This run uses the IHP SG13G2 PDK with a modified .lib file. The gates' delay, capacitance and power values were changed, so the results differ from those of the original IHP SG13G2. The other PDK files (.lef, .gds, wire RC) are unchanged.

### src/rtl/load_miss_controller.sv
// load_miss_controller: data-cache load controller with write-back eviction and critical-word-first fill
module load_miss_controller #(
  parameter int OFFSET = 2,
  parameter int INDEX = 12,
  parameter bit WRITE_BACK = 1'b1,
  parameter bit CRITICAL_FIRST = 1'b1,
  localparam int TAG = 30 - INDEX - OFFSET
) (
  input  logic           clk_i,
  input  logic           rst_i,
  input  logic           invalidate_i,
  input  logic           request_i,
  input  logic [31:0]    address_i,
  output logic           ready_o,
  output logic [31:0]    data_o,
  output logic           valid_o,
  output logic           mem_ld_request_o,
  output logic [31:0]    mem_ld_address_o,
  input  logic           mem_ld_ready_i,
  input  logic           mem_ld_valid_i,
  input  logic [31:0]    mem_ld_data_i,
  output logic           mem_st_request_o,
  output logic [31:0]    mem_st_address_o,
  output logic [31:0]    mem_st_data_o,
  input  logic           mem_st_ready_i,
  input  logic           cache_hit_i,
  input  logic           cache_dirty_i,
  input  logic [TAG-1:0] cache_tag_i,
  output logic [31:0]    cache_address_o,
  output logic [1:0]     cache_read_o,
  output logic [1:0]     cache_write_o,
  input  logic [31:0]    cache_data_i,
  output logic [31:0]    cache_data_o,
  output logic           cache_valid_o,
  output logic           cache_dirty_o
);
  localparam int BW = 2 ** OFFSET;
  typedef enum logic [2:0] {IDLE, LOOKUP, EVICT_RD, EVICT_WR, FILL} state_t;
  state_t state;
  logic [31:0] addr_q, evict_a, fill_a;
  logic [TAG-1:0] vtag_q, tag;
  logic [INDEX-1:0] index;
  logic [OFFSET-1:0] w, s_q, v_q, rq_w, rs_w;
  logic [OFFSET:0] rq_q, rs_q;
  logic inv_q, inv, ld_fire, st_fire, rs_last, hit_v, fill_v;
  always_comb begin
    tag = addr_q[31:32-TAG];
    index = addr_q[OFFSET+INDEX+1:OFFSET+2];
    w = addr_q[OFFSET+1:2];
    rq_w = s_q + rq_q[OFFSET-1:0];
    rs_w = s_q + rs_q[OFFSET-1:0];
    evict_a = {vtag_q, index, v_q, 2'b00};
    fill_a = {tag, index, rs_w, 2'b00};
    inv = inv_q | invalidate_i;
    rs_last = rs_q == (OFFSET+1)'(BW - 1);
    hit_v = state == LOOKUP && cache_hit_i && !inv;
    fill_v = state == FILL && mem_ld_valid_i && rs_w == w && !inv;
    ready_o = state == IDLE;
    valid_o = hit_v | fill_v;
    data_o = hit_v ? cache_data_i : fill_v ? mem_ld_data_i : '0;
    mem_ld_request_o = state == FILL && !rq_q[OFFSET];
    mem_ld_address_o = {tag, index, rq_w, 2'b00};
    ld_fire = mem_ld_request_o & mem_ld_ready_i;
    mem_st_request_o = WRITE_BACK && state == EVICT_WR;
    mem_st_address_o = WRITE_BACK ? evict_a : '0;
    mem_st_data_o = mem_st_request_o ? cache_data_i : '0;
    st_fire = mem_st_request_o & mem_st_ready_i;
    cache_address_o = state == IDLE ? address_i : state == LOOKUP ? addr_q : state == FILL ? fill_a : evict_a;
    cache_read_o = state == IDLE ? {2{request_i & ~invalidate_i}} :
                   (state == EVICT_RD || state == EVICT_WR) ? 2'b01 : 2'b00;
    cache_write_o = state == FILL && mem_ld_valid_i ? {rs_q == '0, 1'b1} : 2'b00;
    cache_data_o = cache_write_o[0] ? mem_ld_data_i : '0;
    cache_valid_o = cache_write_o[1];
    cache_dirty_o = 1'b0;
  end
  always_ff @(posedge clk_i)
    if (rst_i) begin
      state <= IDLE;
      addr_q <= '0;
      vtag_q <= '0;
      s_q <= '0;
      v_q <= '0;
      rq_q <= '0;
      rs_q <= '0;
      inv_q <= 1'b0;
    end else begin
      assert (!mem_ld_valid_i || (state == FILL && rs_q < rq_q));
      inv_q <= state != IDLE && inv;
      rq_q <= state == FILL ? rq_q + (OFFSET+1)'(ld_fire) : '0;
      rs_q <= state == FILL ? rs_q + (OFFSET+1)'(mem_ld_valid_i) : '0;
      case (state)
        IDLE: if (request_i && !invalidate_i) begin
          addr_q <= address_i;
          state <= LOOKUP;
        end
        LOOKUP: begin
          s_q <= CRITICAL_FIRST ? w : '0;
          vtag_q <= cache_tag_i;
          v_q <= '0;
          state <= inv || cache_hit_i ? IDLE : WRITE_BACK && cache_dirty_i ? EVICT_RD : FILL;
        end
        EVICT_RD: state <= EVICT_WR;
        EVICT_WR: if (st_fire) begin
          v_q <= v_q + OFFSET'(1);
          state <= v_q != '1 ? EVICT_RD : inv ? IDLE : FILL;
        end
        FILL: if (mem_ld_valid_i && rs_last) state <= IDLE;
        default: state <= IDLE;
      endcase
    end
endmodule
### config.mk
export PLATFORM = ihp-sg13g2
export DESIGN_NAME = load_miss_controller
export DESIGN_NICKNAME = d
export VERILOG_FILES = /design/src/rtl/load_miss_controller.sv
export SDC_FILE = /design/constraint.sdc
export NUM_CORES = 1
export LEC_CHECK = 0
export BUFFER_PORTS_ARGS = -buffer_cell sg13g2_buf_2
export CELL_PAD_IN_SITES_DETAIL_PLACEMENT = 1
export CELL_PAD_IN_SITES_GLOBAL_PLACEMENT = 2
export CORE_MARGIN = 22
export CORE_UTILIZATION = 27
export DETAILED_ROUTE_END_ITERATION = 6
export HOLD_SLACK_MARGIN = 0.12
export LIB_FILES = /design/modified/sg13g2_stdcell_typ_1p20V_25C.lib
export PLACE_DENSITY = 0.88
export SYNTH_ARGS = -nofsm -noshare
export SYNTH_HDL_FRONTEND = slang
export SYNTH_SLANG_ARGS = --single-unit
### constraint.sdc
create_clock -name clk_i -period 1.75 [get_ports clk_i]
set_input_delay 0.0875 -clock clk_i [delete_from_list [all_inputs] [get_ports clk_i]]
set_output_delay 0.0875 -clock clk_i [all_outputs]
set_load 0.05 [all_outputs]
### ihp-sg13g2_excerpts/config.mk
# Excerpt of ihp-sg13g2/config.mk
# The design's config.mk overrides what is set with ?=.
export DONT_USE_CELLS += \
sg13g2_lgcp_1 \
sg13g2_sighold \
sg13g2_slgcp_1 \
sg13g2_dfrbp_2
export CORE_MARGIN ?= 17.5
export PLACE_DENSITY ?= 0.65
export MIN_ROUTING_LAYER    ?= Metal2
export MAX_ROUTING_LAYER    ?= Metal5
### ihp-sg13g2_excerpts/tech.lef
# Excerpt of ihp-sg13g2/lef/sg13g2_tech.lef
LAYER Metal1
  TYPE ROUTING ;
  DIRECTION HORIZONTAL ;
  PITCH 0.42 ;
  WIDTH 0.16 ;
END Metal1
LAYER Metal2
  TYPE ROUTING ;
  DIRECTION VERTICAL ;
  PITCH 0.48 ;
  WIDTH 0.20 ;
END Metal2
LAYER Metal3
  TYPE ROUTING ;
  DIRECTION HORIZONTAL ;
  PITCH 0.42 ;
  WIDTH 0.20 ;
END Metal3
LAYER Metal4
  TYPE ROUTING ;
  DIRECTION VERTICAL ;
  PITCH 0.48 ;
  WIDTH 0.20 ;
END Metal4
LAYER Metal5
  TYPE ROUTING ;
  DIRECTION HORIZONTAL ;
  PITCH 0.42 ;
  WIDTH 0.20 ;
END Metal5
# Excerpt of ihp-sg13g2/lef/sg13g2_stdcell.lef
SITE CoreSite
  CLASS CORE ;
  SIZE 0.48 BY 3.78 ;
END CoreSite
### ihp-sg13g2_excerpts/setRC.tcl
# Excerpt of ihp-sg13g2/setRC.tcl
# kohm/um and pF/um, for estimates until the routed wires are extracted.
set_layer_rc -layer Metal2 -resistance 2.53519E-03 -capacitance 1.69121E-04
set_layer_rc -layer Metal3 -resistance 1.54329E-03 -capacitance 1.82832E-04
set_layer_rc -layer Metal4 -resistance 6.31424E-04 -capacitance 1.66454E-04
set_layer_rc -layer Metal5 -resistance 6.84051E-04 -capacitance 8.57431E-05
set_wire_rc -signal -resistance 2.07259E-03 -capacitance 1.73072E-04
set_wire_rc -clock -resistance 2.48603E-03 -capacitance 1.44812E-04
### ihp-sg13g2_excerpts/modified/cells.lib
/* modified .lib: these are not the original PDK's values */
/* Excerpt of the modified library that the flow read. Cells: for some kinds of gate, the type with
   the most total area after synthesis (run 1). Some cells of the worst setup path after synthesis
   (run 1) are included. Delay tables are given for some arcs of that path, cut to the rows and
   columns near its slews and loads. Further tables are examples, with their first few index points
   only. Other cells, attributes and tables are omitted. */
/* /design/modified/sg13g2_stdcell_typ_1p20V_25C.lib (modified) */
library (sg13g2_stdcell_typ_1p20V_25C) {
  delay_model : table_lookup;
  capacitive_load_unit (1,pf);
  leakage_power_unit : "1pW";
  time_unit : "1ns";
  voltage_unit : "1V";
  nom_voltage : 1.2;
  power_lut_template (POWER_7x7ds1) {
    variable_1 : input_transition_time;
    variable_2 : total_output_net_capacitance;
  }
  lu_table_template (TIMING_DELAY_7x7ds1) {
    variable_1 : input_net_transition;
    variable_2 : total_output_net_capacitance;
  }
  power_lut_template (passive_POWER_7x1ds1) {
    variable_1 : input_transition_time;
  }
  cell (sg13g2_a21oi_1) {
    area : 9.072;
    cell_leakage_power : 83.5682;
    pin (Y) {
      direction : "output";
      function : "!((A1*A2)+B1)";
      timing () {
        related_pin : "A1";
        timing_sense : negative_unate;
        timing_type : combinational;
        cell_rise (TIMING_DELAY_7x7ds1) {
          index_1 ("0.0186, 0.0966");
          index_2 ("0.001, 0.0234, 0.039");
          values ( \
            "0.0408119, 0.155472, 0.2338", \
            "0.0632036, 0.183711, 0.262409" \
          );
        }
      }
    }
    pin (A1) {
      direction : "input";
      capacitance : 0.00331531;
    }
    pin (A2) {
      direction : "input";
      capacitance : 0.00335444;
    }
    pin (B1) {
      direction : "input";
      capacitance : 0.00316612;
    }
  }
  cell (sg13g2_and2_1) {
    area : 9.072;
    cell_leakage_power : 81.1899;
    pin (X) {
      direction : "output";
      function : "(A*B)";
      timing () {
        related_pin : "B";
        timing_sense : positive_unate;
        timing_type : combinational;
        cell_rise (TIMING_DELAY_7x7ds1) {
          index_1 ("0.0186, 0.0966");
          index_2 ("0.001, 0.0234");
          values ( \
            "0.0474791, 0.0936037", \
            "0.0681939, 0.114847" \
          );
        }
      }
      internal_power () {
        related_pin : "B";
        rise_power (POWER_7x7ds1) {
          index_1 ("0.0186, 0.0966, 0.174");
          index_2 ("0.001, 0.0234");
          values ( \
            "0.00969446, 0.0101938", \
            "0.00938861, 0.00983558", \
            "0.00933289, 0.00970548" \
          );
        }
      }
    }
    pin (A) {
      direction : "input";
      capacitance : 0.00272054;
    }
    pin (B) {
      direction : "input";
      capacitance : 0.00271365;
    }
  }
  cell (sg13g2_and2_2) {
    area : 10.8864;
    pin (X) {
      direction : "output";
      function : "(A*B)";
      timing () {
        related_pin : "B";
        timing_sense : positive_unate;
        timing_type : combinational;
        cell_rise (TIMING_DELAY_7x7ds1) {
          index_1 ("0.0186, 0.0966, 0.174");
          index_2 ("0.001, 0.0468");
          values ( \
            "0.0578757, 0.110026", \
            "0.0803906, 0.133014", \
            "0.0968874, 0.150686" \
          );
        }
      }
    }
    pin (A) {
      direction : "input";
      capacitance : 0.00271634;
    }
    pin (B) {
      direction : "input";
      capacitance : 0.00273195;
    }
  }
  cell (sg13g2_buf_1) {
    area : 7.2576;
    cell_leakage_power : 80.5314;
    pin (X) {
      direction : "output";
      function : "A";
    }
    pin (A) {
      direction : "input";
      capacitance : 0.00305558;
    }
  }
  cell (sg13g2_buf_8) {
    area : 23.5872;
    pin (X) {
      direction : "output";
      function : "A";
      timing () {
        related_pin : "A";
        timing_sense : positive_unate;
        timing_type : combinational;
        cell_rise (TIMING_DELAY_7x7ds1) {
          index_1 ("0.0186, 0.0966, 0.174");
          index_2 ("0.001, 0.1872, 0.312");
          values ( \
            "0.0469311, 0.108117, 0.144966", \
            "0.0786899, 0.140864, 0.177587", \
            "0.0993518, 0.163175, 0.199819" \
          );
        }
      }
    }
    pin (A) {
      direction : "input";
      capacitance : 0.0115638;
    }
  }
  cell (sg13g2_dfrbpq_1) {
    area : 48.9888;
    cell_leakage_power : 178.681;
    pin (Q) {
      direction : "output";
      function : "IQ";
      timing () {
        related_pin : "CLK";
        timing_sense : non_unate;
        timing_type : rising_edge;
        cell_fall (TIMING_DELAY_7x7ds1) {
          index_1 ("0.0186, 0.0966, 0.174");
          index_2 ("0.001, 0.0234");
          values ( \
            "0.0910282, 0.12338", \
            "0.113217, 0.145643", \
            "0.128134, 0.160543" \
          );
        }
      }
    }
    pin (CLK) {
      direction : "input";
      capacitance : 0.00252041;
      internal_power () {
        rise_power (passive_POWER_7x1ds1) {
          index_1 ("0.0186, 0.0966");
          values ( \
            "0.0153551, 0.0148181" \
          );
        }
      }
    }
    pin (D) {
      direction : "input";
      capacitance : 0.00129185;
    }
    pin (RESET_B) {
      direction : "input";
      capacitance : 0.00462886;
    }
    ff (IQ,IQN) {
      clear : "RESET_B'";
      clocked_on : "CLK";
      next_state : "D";
    }
  }
  cell (sg13g2_inv_1) {
    area : 5.4432;
    cell_leakage_power : 22.0511;
    pin (Y) {
      direction : "output";
      function : "!(A)";
      timing () {
        related_pin : "A";
        timing_sense : negative_unate;
        timing_type : combinational;
        cell_rise (TIMING_DELAY_7x7ds1) {
          index_1 ("0.0186, 0.0966");
          index_2 ("0.001, 0.0234");
          values ( \
            "0.0180969, 0.0747093", \
            "0.0350534, 0.112094" \
          );
        }
      }
    }
    pin (A) {
      direction : "input";
      capacitance : 0.00355564;
    }
  }
  cell (sg13g2_mux2_1) {
    area : 18.144;
    cell_leakage_power : 88.682;
    pin (X) {
      direction : "output";
      function : "(!S*A0)+(S*A1)";
      timing () {
        related_pin : "A0";
        timing_sense : positive_unate;
        timing_type : combinational;
        cell_rise (TIMING_DELAY_7x7ds1) {
          index_1 ("0.0186, 0.0966");
          index_2 ("0.001, 0.0234, 0.039");
          values ( \
            "0.0855388, 0.162, 0.210062", \
            "0.12399, 0.200812, 0.248977" \
          );
        }
      }
      internal_power () {
        related_pin : "S";
        rise_power (POWER_7x7ds1) {
          index_1 ("0.0186, 0.0966, 0.174");
          index_2 ("0.001, 0.0234, 0.039");
          values ( \
            "0.0119813, 0.0124837, 0.01252", \
            "0.0118608, 0.0123377, 0.0124148", \
            "0.0118196, 0.012203, 0.0122844" \
          );
        }
      }
    }
    pin (A0) {
      direction : "input";
      capacitance : 0.00372594;
    }
    pin (A1) {
      direction : "input";
      capacitance : 0.00386538;
    }
    pin (S) {
      direction : "input";
      capacitance : 0.00676742;
    }
  }
  cell (sg13g2_nand2_1) {
    area : 7.2576;
    cell_leakage_power : 49.5598;
    pin (Y) {
      direction : "output";
      function : "!(A*B)";
      timing () {
        related_pin : "A";
        timing_sense : negative_unate;
        timing_type : combinational;
        cell_rise (TIMING_DELAY_7x7ds1) {
          index_1 ("0.0186, 0.0966, 0.174");
          index_2 ("0.001, 0.0234, 0.039");
          values ( \
            "0.0156754, 0.0599336, 0.0897662", \
            "0.0301569, 0.089364, 0.120261", \
            "0.0373837, 0.112683, 0.147269" \
          );
        }
      }
    }
    pin (A) {
      direction : "input";
      capacitance : 0.0031168;
    }
    pin (B) {
      direction : "input";
      capacitance : 0.00321637;
    }
  }
  cell (sg13g2_nor2_1) {
    area : 7.2576;
    cell_leakage_power : 40.6325;
    pin (Y) {
      direction : "output";
      function : "!(A+B)";
    }
    pin (A) {
      direction : "input";
      capacitance : 0.00316231;
    }
    pin (B) {
      direction : "input";
      capacitance : 0.00303582;
    }
  }
  cell (sg13g2_nor2_2) {
    area : 10.8864;
    pin (Y) {
      direction : "output";
      function : "!(A+B)";
      timing () {
        related_pin : "A";
        timing_sense : negative_unate;
        timing_type : combinational;
        cell_rise (TIMING_DELAY_7x7ds1) {
          index_1 ("0.0186, 0.0966");
          index_2 ("0.001, 0.0234, 0.039");
          values ( \
            "0.0405764, 0.109389, 0.156107", \
            "0.0646099, 0.141005, 0.188543" \
          );
        }
      }
    }
    pin (A) {
      direction : "input";
      capacitance : 0.00603545;
    }
    pin (B) {
      direction : "input";
      capacitance : 0.00582849;
    }
  }
  cell (sg13g2_o21ai_1) {
    area : 9.072;
    cell_leakage_power : 51.9224;
    pin (Y) {
      direction : "output";
      function : "!((A1+A2)*B1)";
      timing () {
        related_pin : "A1";
        timing_sense : negative_unate;
        timing_type : combinational;
        cell_rise (TIMING_DELAY_7x7ds1) {
          index_1 ("0.0186, 0.0966, 0.174");
          index_2 ("0.001, 0.0234");
          values ( \
            "0.0401049, 0.134176", \
            "0.057209, 0.153619", \
            "0.0683304, 0.170259" \
          );
        }
      }
    }
    pin (A1) {
      direction : "input";
      capacitance : 0.00343898;
    }
    pin (A2) {
      direction : "input";
      capacitance : 0.00340741;
    }
    pin (B1) {
      direction : "input";
      capacitance : 0.00327382;
    }
  }
  cell (sg13g2_or2_1) {
    area : 9.072;
    cell_leakage_power : 48.2559;
    pin (X) {
      direction : "output";
      function : "(A+B)";
      timing () {
        related_pin : "A";
        timing_sense : positive_unate;
        timing_type : combinational;
        cell_rise (TIMING_DELAY_7x7ds1) {
          index_1 ("0.0186, 0.0966");
          index_2 ("0.001, 0.0234");
          values ( \
            "0.0535484, 0.116224", \
            "0.0888539, 0.152027" \
          );
        }
      }
    }
    pin (A) {
      direction : "input";
      capacitance : 0.00254281;
    }
    pin (B) {
      direction : "input";
      capacitance : 0.00236603;
    }
  }
  cell (sg13g2_tiehi) {
    area : 7.2576;
    cell_leakage_power : 30.1944;
    pin (L_HI) {
      direction : "output";
      function : "1";
    }
  }
  cell (sg13g2_xor2_1) {
    area : 14.5152;
    cell_leakage_power : 134.916;
    pin (X) {
      direction : "output";
      function : "(A^B)";
      timing () {
        related_pin : "A";
        timing_sense : non_unate;
        timing_type : combinational;
        cell_rise (TIMING_DELAY_7x7ds1) {
          index_1 ("0.0186, 0.0966");
          index_2 ("0.001, 0.0234, 0.039");
          values ( \
            "0.0405211, 0.13156, 0.193913", \
            "0.0602643, 0.154399, 0.216955" \
          );
        }
      }
    }
    pin (A) {
      direction : "input";
      capacitance : 0.0064347;
    }
    pin (B) {
      direction : "input";
      capacitance : 0.00575188;
    }
  }
}
Results with the modified .lib:
---- The excerpt's cells in the synthesized netlist (run 1) ----
instances and area
  cell type         count  total area (um2)
  dfrbpq_1          62     3037.3
  and2_1            100    907.2
  mux2_1            45     816.5
  nand2_1           112    812.9
  a21oi_1           55     499.0
  buf_1             65     471.7
  buf_8             5      117.9
  xor2_1            7      101.6
  nor2_1            11     79.8
  o21ai_1           6      54.4
  inv_1             6      32.7
  nor2_2            2      21.8
  or2_1             2      18.1
  and2_2            1      10.9
  tiehi             1      7.3
  other types (15)  91     1151.9
  all cells         571    8141.0

---- Worst setup path after synthesis (run 1), arc by arc ----
No wires, ideal clock.
launch
  path type ............................... register to output
  launch clock arrival .................... 0.0000 ns
arc by arc
  cell type  arc       edges         input transition (ns)  load (pF)  cell delay (ns)
  dfrbpq_1   CLK -> Q  rise -> fall  0.0000                 0.0114     0.1007
  buf_8      A -> X    fall -> fall  0.0261                 0.0322     0.0652
  nor2_2     A -> Y    fall -> rise  0.0234                 0.0117     0.0750
  and2_1     B -> X    rise -> rise  0.0684                 0.0118     0.0830
  buf_8      A -> X    rise -> rise  0.0408                 0.0156     0.0608
  and2_2     B -> X    rise -> rise  0.0188                 0.0118     0.0702
  buf_8      A -> X    rise -> rise  0.0284                 0.0229     0.0582
  buf_1      A -> X    rise -> rise  0.0213                 0.0749     0.2184
  and2_1     A -> X    rise -> rise  0.2617                 0.0531     0.1953
  buf_1      A -> X    rise -> rise  0.1510                 0.0500     0.2004
at the end point
  data arrival time ....................... 1.1273 ns
  required time ........................... 1.6625 ns
  path slack .............................. 0.5352 ns

Results with the modified .lib:
==> load_flow_metrics.sql, run 1 <==
INSERT INTO impl_metrics (metric_group, metric, value, unit) VALUES
('sta', 'slew_headroom', '89.8', '%'),
('cells_and_area', 'antenna_cells_inserted', '0', ''),
('place', 'dpl.hpwl', '25700', 'um'),
('floorplanning', 'die_height', '218', 'um'),
('yosys', 'syn_std_cell_area', '0.00814', 'mm^2'),
('clock_tree', 'cts_tree', 'built', ''),
('global_routing', 'track_usage', '8.78', '%'),
('clock_tree', 'cts_root_buffer', 'buf_8', ''),
('pwr', 'logic_pwr_share', '13.6', '%'),
('pwr', 'seq_power_share', '51.4', '%'),
('sta', 'timing.clock.skew', '0.00340', 'ns'),
('yosys', 'synthesis.yosys.warnings', '1', ''),
('cells_and_area', 'flow.area_growth_from_synthesis', '59.1', '%'),
('sta', 'final.period_utilization', '90.9', '%'),
('critical_path', 'worst_path_largest_cell_delay', '0.25', 'ns'),
('pwr', 'swShare', '19.5', '%'),
('cells_and_area', 'area_taken_by_multi_input_logic_gates', '0.00415', 'mm^2'),
('critical_path', 'worst_setup_path_start_kind', 'register', ''),
('yosys', 'post_synth_num_cell_types', '30', ''),
('drt', 'via_per_inst', '5.09', ''),
('critical_path', 'slowest_stage', 'buf_1', ''),
('drt', 'drt-wirelength-per-cell', '31.5', 'um'),
('yosys', 'netlist.top_cell.by_area', 'dfrbpq_1', ''),
('floorplanning', 'tap-cell-count', '0', ''),
('sta', 'peak_freq', '0.629', 'GHz'),
('clock_tree', 'clk_latency', '0.27', 'ns'),
('clock_tree', 'cts-buffers-inserted', '17', ''),
('cells_and_area', 'postLayoutCellArea', '0.0130', 'mm^2'),
('sta', 'final.min_clock_period', '1.59', 'ns'),
('pwr', 'vdd_ir_drop_max', '8.70', 'mV'),
('sta', 'finalMaxSlewViolations', '0', ''),
('floorplanning', 'dieArea', '0.0474', 'mm^2'),
('cells_and_area', 'final_cell_mix', '320 x buf_2, 111 x nand2_1, 100 x and2_1', ''),
('drt', 'drt_iter0_drc', '240', ''),
('critical_path', 'arrival_worst_endpoint', '1.50', 'ns'),
('cells_and_area', 'finalNetCount', '1131', ''),
('clock_tree', 'clk_pin_slew', '0.02', 'ns'),
('cells_and_area', 'drive_gt1_share', '34.1', '%'),
('sta', 'rsz0062_at_grt', 'no', ''),
('sta', 'hold_viol', '0', ''),
('clock_tree', 'cts_buffer_depth', '2', ''),
('outcome', 'outcome', 'finished, violations left', ''),
('critical_path', 'cp-end-kind', 'output port', ''),
('floorplanning', 'num_rows', '45', ''),
('yosys', 'synth_seq_area_share', '37.3', '%'),
('clock_tree', 'cts.sinks', '62', ''),
('flow_run', 'maxCapViolCount', '0', ''),
('pwr', 'internal_power', '4370', 'uW'),
('yosys', 'top_area_cells_in_the_synthesized_netlist', 'dfrbpq_1 37%, and2_1 11%, mux2_1 10%, nand2_1 10%, a21oi_1 6.1%', ''),
('yosys', 'syn-instance-count', '571', ''),
('sta', 'setup_viol', '0', ''),
('sta', 'fin_hold_ws', '0.192', 'ns'),
('yosys', 'synth-seq-cells', '62', ''),
('global_routing', 'grt_pass1_vias', '5583', ''),
('pwr', 'clockPowerShare', '35.1', '%'),
('yosys', 'syn-mean-instance-area', '14.3', 'um^2'),
('global_routing', 'grt.metal3_usage', '13.6', '%'),
('sta', 'fanout_violations', '1', ''),
('critical_path', 'regToRegSetupSlack', '0.28', 'ns'),
('clock_tree', 'cts_htree_levels', '4', ''),
('critical_path', 'path_buf_inv', '4', ''),
('global_routing', 'grt_pass1_wl', '45900', 'um'),
('drt', 'routed-via-count', '5140', ''),
('drt', 'drc', '0', ''),
('global_routing', 'maximum_number_of_pins_on_one_net_before_global_route_repair', '17', ''),
('outcome', 'failed_checks', 'fanout limit', ''),
('global_routing', 'grt_antenna_before_repair', '0', ''),
('pwr', 'pwr_density_cell', '419', 'mW/mm^2'),
('global_routing', 'global_route.peak_usage_layer', 'Metal2', ''),
('drt', 'totalWireLength', '31800', 'um'),
('global_routing', 'grt_util_metal2', '22.5', '%');
==> stage by stage <==
| stage | util [%] | std cells | setup slack (ns) |
|---|---|---|---|
| 2_1_floorplan | - | 636 | 0.535 |
| 3_3_place_gp | 37.3 | 918 | 0.373 |
| 3_5_place_dp | 37.3 | 918 | 0.294 |
| 4_1_cts | 43.9 | 1010 | 0.0573 |
| 5_1_grt | 44.0 | 1010 | 0.0328 |
| 6_report | 44.0 | 1010 | 0.159 |
==> registers in the layout, summed over array words and instances (netlist names) <==
signal,cells
vtag_q,16
addr_q,32
rs_q,3
rq_q,3
state,3
v_q,2
s_q,2
inv_q,1
==> per-layer routing <==
metal / up-vias / routed length (um)
Metal3: 45 / 14100
Metal5: - / 0
Metal1: 2670 / -
Metal4: 0 / 234
Metal2: 2425 / 17500
==> path summary, 6_finish.rpt <==
| path | cells past startpoint | start | endpoint |
|---|---|---|---|
| max reg2reg | 9 | state[1] | addr_q[17] |
| min reg2reg | 1 | state[2] | state[0] |
| max | 6 | state[1] | cache_address_o[25] |
| min | 1 | state[2] | state[0] |
==> synthesized netlist by cell type (all sizes together) <==
cell / instances
mux2: 45
nor2b: 5
nor3: 7
o21ai: 6
or2: 2
a21o: 33
tielo: 1
xnor2: 6
nand3b: 1
and2: 101
nand2b: 2
nand3: 6
xor2: 7
a21oi: 55
inv: 7
nand2: 112
dfrbpq: 62
tiehi: 1
and3: 2
nor2: 13
a22oi: 6
and4: 2
buf: 89
==> area by class of cell <==
cell class	count	share of cell area [%]
clock buffers	19	5.90
inverters	7	0.336
multi-input cells	411	32.1
flip-flops and latches	62	23.4
tie cells	67	3.75
repair buffers	444	34.5
==> power groups by stage <==
stage	logic [uW]	registers (uW)	clock network (uW)
finish	735	2790	1900
floorplan	391	2810	0
global placement	622	2800	0
CTS	725	2790	1930
detailed placement	629	2800	0
global route	778	2790	1990
==> cells by family (layout without fill, tap and decap cells) <==
family,Yosys count,count (layout),synth area share (%)
mux,45,45,10.0
xor+xnor,13,13,2.32
compound gates,100,100,12.7
buf+inv,96,470,11.6
flops,62,62,37.3
other cells,2,67,0.178
simple gates,253,253,25.8
==> what timing repair did <==
item,in CTS,in global routing
gates resized for setup,1,3
setup buffers,0,0
hold buffers,73,0
setup endpoints to repair,8,9
hold endpoints to repair,60,0
Note: power is estimated with default switching activity, not from simulation.
==> run 2: changes to the inputs <==
Settings changed: CORE_MARGIN 22 to 20.
Results with the modified .lib:
==> run 2 against run 1 <==
The flow still finishes with violations (fanout limit). Combinational power is 2% lower. Global-route usage up 0.064 points. Sequential share of layout area is 0.20 points higher. Highest routed layer is now Metal5.
==> load_flow_metrics.sql, run 2 (synthesized netlist as in run 1, its figures left out) <==
INSERT INTO impl_metrics (metric_group, metric, value, unit) VALUES
('critical_path', 'cp-end-kind', 'output port', ''),
('sta', 'timing.clock.skew', '0.0110', 'ns'),
('drt', 'drt_iter0_drc', '195', ''),
('flow_run', 'maxCapViolCount', '0', ''),
('critical_path', 'critical-path-top-delay-family', 'buffers and inverters', ''),
('clock_tree', 'clk_latency', '0.28', 'ns'),
('drt', 'drc', '0', ''),
('pwr', 'totalPowerFinal', '5410', 'uW'),
('outcome', 'failed_checks', 'fanout limit', ''),
('sta', 'final.min_clock_period', '1.62', 'ns'),
('sta', 'slew_headroom', '90.5', '%'),
('sta', 'setup_viol', '0', ''),
('global_routing', 'grt_pass1_vias', '5512', ''),
('drt', 'via_per_inst', '5.09', ''),
('critical_path', 'path_buf_inv', '4', ''),
('sta', 'fanout_violations', '1', ''),
('clock_tree', 'cts_setup_buffers', '0', ''),
('critical_path', 'path_cells', 'buf_1 -> nand2b_1 -> nor2_2 -> and3_1 -> buf_1 -> buf_1 -> and2_1 -> a21o_1 -> buf_2', ''),
('drt', 'drt_first_pass_iters', '4', ''),
('cells_and_area', 'final_cell_mix', '320 x buf_2, 111 x nand2_1, 100 x and2_1', ''),
('clock_tree', 'cts-buffers-inserted', '17', ''),
('cells_and_area', 'postLayoutCellArea', '0.0128', 'mm^2'),
('clock_tree', 'cts_root_buffer', 'buf_8', ''),
('critical_path', 'worst-path-max-fanout', '8', ''),
('critical_path', 'worst_setup_path_start_kind', 'register', ''),
('cells_and_area', 'nFillCells', '2155', ''),
('floorplanning', 'placeableCoreArea', '0.0295', 'mm^2'),
('drt', 'drt-wirelength-per-cell', '31.0', 'um'),
('drt', 'antenna_left', '0', ''),
('critical_path', 'worst_path_largest_cell_delay', '0.16', 'ns'),
('drt', 'routed-via-count', '5096', ''),
('place', 'global_placement_routability_congestion', '0.624', ''),
('cells_and_area', 'flow.area_growth_from_synthesis', '57.8', '%'),
('sta', 'final.period_utilization', '92.3', '%'),
('floorplanning', 'die_height', '214', 'um'),
('floorplanning', 'io_pins', '323', ''),
('sta', 'post-route-worst-setup-slack', '0.134', 'ns'),
('place', 'detailedPlace.worstSlack', '0.337', 'ns'),
('clock_tree', 'clk_pin_slew', '0.02', 'ns'),
('critical_path', 'worstPathRequired', '1.66', 'ns'),
('critical_path', 'critical_path.most_common_cell', 'buf_1', ''),
('sta', 'final.setup.tns', '0', 'ns'),
('floorplanning', 'start_util', '27.6', '%'),
('global_routing', 'gr-total-overflow', '0', ''),
('cells_and_area', 'antenna_cells_inserted', '0', ''),
('critical_path', 'crit_cells', '9', ''),
('cells_and_area', 'drive_gt1_share', '34.2', '%'),
('clock_tree', 'cts_buffer_depth', '2', ''),
('cells_and_area', 'largest_register_ffs', '32', ''),
('critical_path', 'setup.worst_path.class', 'register to output port', ''),
('global_routing', 'maximum_number_of_pins_on_one_net_before_global_route_repair', '17', ''),
('cells_and_area', 'finalNetCount', '1123', ''),
('critical_path', 'reg2reg_depth', '8', ''),
('place', 'dpl.hpwl', '25200', 'um'),
('clock_tree', 'cts_htree_levels', '4', ''),
('pwr', 'static-leakage-power', '0.563', 'uW'),
('pwr', 'pwr_density_cell', '421', 'mW/mm^2'),
('critical_path', 'slowest_stage', 'dfrbpq_1', ''),
('hold_path', 'holdPathStages', '2', ''),
('global_routing', 'grt_pass1_wl', '44600', 'um'),
('sta', 'rsz0062_at_grt', 'no', ''),
('sta', 'finalMaxSlewViolations', '0', ''),
('sta', 'peak_freq', '0.619', 'GHz'),
('floorplanning', 'tap-cell-count', '0', ''),
('sta', 'slew_of_the_pin_with_the_lowest_slew_margin', '0.239', 'ns'),
('drt', 'totalWireLength', '31100', 'um'),
('clock_tree', 'cts.sinks', '62', ''),
('place', 'placedInstanceArea', '0.0110', 'mm^2'),
('global_routing', 'track_usage', '8.84', '%'),
('pwr', 'vdd_ir_drop_max', '8.35', 'mV'),
('place', 'numPortBuffers', '317', ''),
('clock_tree', 'cts_tree', 'built', ''),
('floorplanning', 'die_w', '214', 'um'),
('hold_path', 'hold_path.class', 'register to register', ''),
('floorplanning', 'num_rows', '45', ''),
('global_routing', 'grt_antenna_before_repair', '0', ''),
('critical_path', 'arrival_worst_endpoint', '1.53', 'ns'),
('cells_and_area', 'final_common_cell', 'buf_2', ''),
('sta', 'hold_viol', '0', ''),
('outcome', 'outcome', 'finished, violations left', ''),
('cells_and_area', 'top_register', 'addr_q', ''),
('cells_and_area', 'top_regs', 'addr_q (32), vtag_q (16)', ''),
('floorplanning', 'dieArea', '0.0456', 'mm^2');
run 2: changes by cell type in the layout (fill, tap and decap cells not counted), sizes merged:
cell	previous run	this run
dlygate4sd3	73	68
buf	390	387
run 2: tightest hold or removal path, cell delays in order, from the launching register on:
cell and delay [ns]:
dfrbpq_1 0.11, nand2_1 0.02, a21oi_1 0.04
run 2: area by class of cell:
| type | count | area, um^2 | area share [%] |
|---|---|---|---|
| flip-flops and latches | 62 | 3040 | 23.6 |
| clock buffers | 19 | 764 | 5.95 |
| repair buffers | 436 | 4360 | 34.0 |
| tie cells | 67 | 486 | 3.79 |
| inverters | 7 | 43.5 | 0.339 |
| multi-input cells | 411 | 4150 | 32.3 |
run 2: routing by layer:
| layer | share of wire [%] | routed length (um) | up-vias | track usage (%) |
|---|---|---|---|---|
| Metal2 | 54 | 16700 | 2381 | 22.2 |
| Metal4 | 0.92 | 286 | 2 | 0 |
| Metal1 | - | - | 2657 | - |
| Metal3 | 45 | 14100 | 56 | 14.0 |
| Metal5 | 0.016 | 5 | - | 0 |
run 2: power by group:
part	total (uW)	internal, uW	switching, uW
Combinational	723	296	427
Sequential	2790	2750	32.7
Clock	1900	1310	588
run 2: metrics by stage:
step | hold slack [ns] | utilization [%] | cells
floorplan | 0.161 | - | 636
global placement | 0.185 | 37.2 | 915
detailed placement | 0.189 | 37.2 | 915
CTS | 0.169 | 43.5 | 1002
global route | 0.205 | 43.6 | 1002
finish | 0.193 | 43.6 | 1002
run 2: path summary, 6_finish.rpt:
| check | start | endpoint | slack [ns] |
|---|---|---|---|
| setup / recovery | state[0] | data_o[27] | 0.13 |
| hold / removal | addr_q[1] | addr_q[1] | 0.19 |
| setup reg to reg | state[2] | addr_q[14] | 0.30 |
| hold reg to reg | addr_q[1] | addr_q[1] | 0.19 |
run 2: repair_timing:
item,4_1_cts,5_1_grt
endpoints found under the setup margin,0,23
endpoints found under the hold margin,61,0
hold buffers,68,0
gates resized for setup,0,2
==> run 3: changes to the inputs <==
Settings changed: PLACE_DENSITY 0.88 to 0.95.
Results with the modified .lib:
==> run 3 against run 2 <==
The run still ends with fanout limit unresolved. Non-clock buffer count down 8. Hold slack worse by 0.0094 ns. Sequential share of layout area up 0.26 points. Critical path type unchanged. Wire length down 0.29%. Register-to-register slack worse by 0.05 ns. Critical path depth down 1. Critical endpoint is now cache_address_o[30]. Final area down 1.1%. First-iteration DRC count up 9.2%. Maximum frequency up 0.14%. Power about the same. Utilization down 0.48 points. Cell count down 0.80%.
==> load_flow_metrics.sql, run 3 (synthesized netlist as in run 1, its figures left out) <==
INSERT INTO impl_metrics (metric_group, metric, value, unit) VALUES
('critical_path', 'worst-path-max-fanout', '8', ''),
('clock_tree', 'cts_tree', 'built', ''),
('cells_and_area', 'flow.area_growth_from_synthesis', '56.1', '%'),
('critical_path', 'regToRegEndpoint', 'state[2]', ''),
('floorplanning', 'start_util', '27.6', '%'),
('sta', 'timing.clock.skew', '0.00625', 'ns'),
('global_routing', 'track_usage', '8.69', '%'),
('global_routing', 'grt_pass1_wl', '43600', 'um'),
('sta', 'finalMaxSlewViolations', '0', ''),
('place', 'global_placement_routability_congestion', '0.609', ''),
('clock_tree', 'clk_latency', '0.28', 'ns'),
('drt', 'detailroute.wirelength.metal3', '13900', 'um'),
('hold_path', 'min_delay_worst_endpoint', 'state[2]', ''),
('critical_path', 'arrival_worst_endpoint', '1.53', 'ns'),
('floorplanning', 'dieArea', '0.0456', 'mm^2'),
('critical_path', 'worstPathRequired', '1.66', 'ns'),
('clock_tree', 'clk_pin_slew', '0.02', 'ns'),
('critical_path', 'cp-end-kind', 'output port', ''),
('floorplanning', 'num_rows', '45', ''),
('clock_tree', 'cts_root_buffer', 'buf_8', ''),
('place', 'numPortBuffers', '317', ''),
('drt', 'drt_first_pass_iters', '4', ''),
('drt', 'routed-via-count', '5141', ''),
('sta', 'fanout_violations', '1', ''),
('drt', 'totalWireLength', '31000', 'um'),
('place', 'detailedPlace.worstSlack', '0.409', 'ns'),
('drt', 'drt-wirelength-per-cell', '31.2', 'um'),
('pwr', 'vdd_ir_drop_max', '4.62', 'mV'),
('clock_tree', 'cts_htree_levels', '4', ''),
('cells_and_area', 'area_taken_by_multi_input_logic_gates', '0.00414', 'mm^2'),
('place', 'dpl.hpwl', '24600', 'um'),
('global_routing', 'gr-total-overflow', '0', ''),
('drt', 'drc', '0', ''),
('critical_path', 'critical-path-top-delay-family', 'buffers and inverters', ''),
('pwr', 'pwr_density_cell', '426', 'mW/mm^2'),
('sta', 'setup_viol', '0', ''),
('cells_and_area', 'top_regs', 'addr_q (32), vtag_q (16)', ''),
('critical_path', 'worst_path_largest_cell_delay', '0.22', 'ns'),
('cells_and_area', 'largest_register_ffs', '32', ''),
('outcome', 'failed_checks', 'fanout limit', ''),
('clock_tree', 'cts.sinks', '62', ''),
('sta', 'fin_hold_ws', '0.184', 'ns'),
('floorplanning', 'io_pins', '323', ''),
('clock_tree', 'cts-buffers-inserted', '17', ''),
('drt', 'via_per_inst', '5.17', ''),
('global_routing', 'maximum_number_of_pins_on_one_net_before_global_route_repair', '17', ''),
('sta', 'slew_of_the_pin_with_the_lowest_slew_margin', '0.264', 'ns'),
('sta', 'final.period_utilization', '92.2', '%'),
('cells_and_area', 'finalNetCount', '1115', ''),
('flow_run', 'maxCapViolCount', '0', ''),
('sta', 'final.min_clock_period', '1.61', 'ns'),
('cells_and_area', 'drive_gt1_share', '34.7', '%'),
('drt', 'drt_iter0_drc', '213', ''),
('sta', 'slew_headroom', '89.5', '%'),
('outcome', 'outcome', 'finished, violations left', ''),
('cells_and_area', 'final_cell_mix', '322 x buf_2, 112 x nand2_1, 100 x and2_1', ''),
('drt', 'metal4_wirelength', '177', 'um'),
('hold_path', 'launch_point_of_the_worst_hold_path', 'request_i', ''),
('floorplanning', 'die_w', '214', 'um'),
('global_routing', 'grt_antenna_before_repair', '0', ''),
('critical_path', 'path_buf_inv', '3', ''),
('critical_path', 'worst_setup_path_start_kind', 'register', ''),
('drt', 'top_layer_used', 'Metal4', ''),
('critical_path', 'path_cells', 'buf_1 -> nor2_1 -> nand2_1 -> nand2_1 -> buf_1 -> mux2_1 -> mux2_1 -> buf_2', ''),
('hold_path', 'hold_path.class', 'input port to register', ''),
('critical_path', 'critical_path.startpoint', 'state[2]', ''),
('critical_path', 'slowest_stage', 'mux2_1', ''),
('critical_path', 'rr_startpoint', 'state[2]', ''),
('critical_path', 'regToRegSetupSlack', '0.25', 'ns'),
('global_routing', 'grt_pass1_vias', '5439', ''),
('sta', 'peak_freq', '0.620', 'GHz'),
('floorplanning', 'tap-cell-count', '0', ''),
('floorplanning', 'placeableCoreArea', '0.0295', 'mm^2'),
('clock_tree', 'cts_buffer_depth', '2', ''),
('critical_path', 'setup.worst_path.class', 'register to output port', ''),
('sta', 'hold_viol', '0', ''),
('cells_and_area', 'top_register', 'addr_q', ''),
('sta', 'post-route-worst-setup-slack', '0.136', 'ns'),
('drt', 'antenna_left', '0', ''),
('cells_and_area', 'antenna_cells_inserted', '0', ''),
('floorplanning', 'die_height', '214', 'um'),
('sta', 'final.setup.tns', '0', 'ns'),
('sta', 'rsz0062_at_grt', 'no', ''),
('drt', 'metal2_routed_length', '16900', 'um'),
('cells_and_area', 'register_area', '0.00304', 'mm^2'),
('cells_and_area', 'final_common_cell', 'buf_2', ''),
('cells_and_area', 'nFillCells', '2173', ''),
('critical_path', 'reg2reg_depth', '9', ''),
('hold_path', 'holdPathStages', '6', ''),
('pwr', 'static-leakage-power', '0.564', 'uW');
## run 3: layout make-up
type / instances / area share (%)
timing repair buffer: 428 / 33.3
sequential: 62 / 23.9
clock buffer: 19 / 6.01
multi-input combinational: 411 / 32.6
tie: 67 / 3.83
inverter: 7 / 0.343
## run 3: layer usage
| layer | global-route usage, % | vias to the layer above |
|---|---|---|
| Metal4 | 0 | 0 |
| Metal3 | 13.6 | 44 |
| Metal5 | 0 | - |
| Metal1 | - | 2639 |
| Metal2 | 22.1 | 2458 |
## run 3: worst max-delay path by stage
stage | cells after the start | slack (ns) | to
6_report | 8 | 0.14 | cache_address_o[30]
5_1_grt | 8 | 0.02 | cache_address_o[30]
4_1_cts | 8 | 0.10 | cache_address_o[16]
3_5_place_dp | 8 | 0.41 | cache_address_o[16]
3_3_place_gp | 8 | 0.47 | cache_address_o[16]
2_1_floorplan | 9 | 0.54 | cache_write_o[1]
## run 3: stage by stage
step,cell area [um^2],utilization (%),instances,total power (uW)
floorplan,8610,-,636,3200
global placement,11000,37.3,917,3430
detailed placement,11000,37.3,917,3430
CTS,12700,43.1,994,5430
global route,12700,43.1,994,5540
finish,12700,43.1,994,5410
## run 3: repair_timing
action | in CTS | in global routing
endpoints found under the setup margin | 0 | 1
setup buffers | 0 | 0
hold buffers | 58 | 0
gates resized for setup | 0 | 1
hold endpoints to repair | 60 | 0
## run 3: report_power, final
group          switching, uW  internal (uW)
clock                    596           1310
combinational            432            288
sequential              32.1           2750
total                   1060           4350
## run 3: worst min-delay path, delay by kind of cell
kind	cells	cell delay, ns
AND/OR/NAND/NOR	2	0.17
AO/OA/AOI/OAI	3	0.14
buffers and inverters	1	0.05
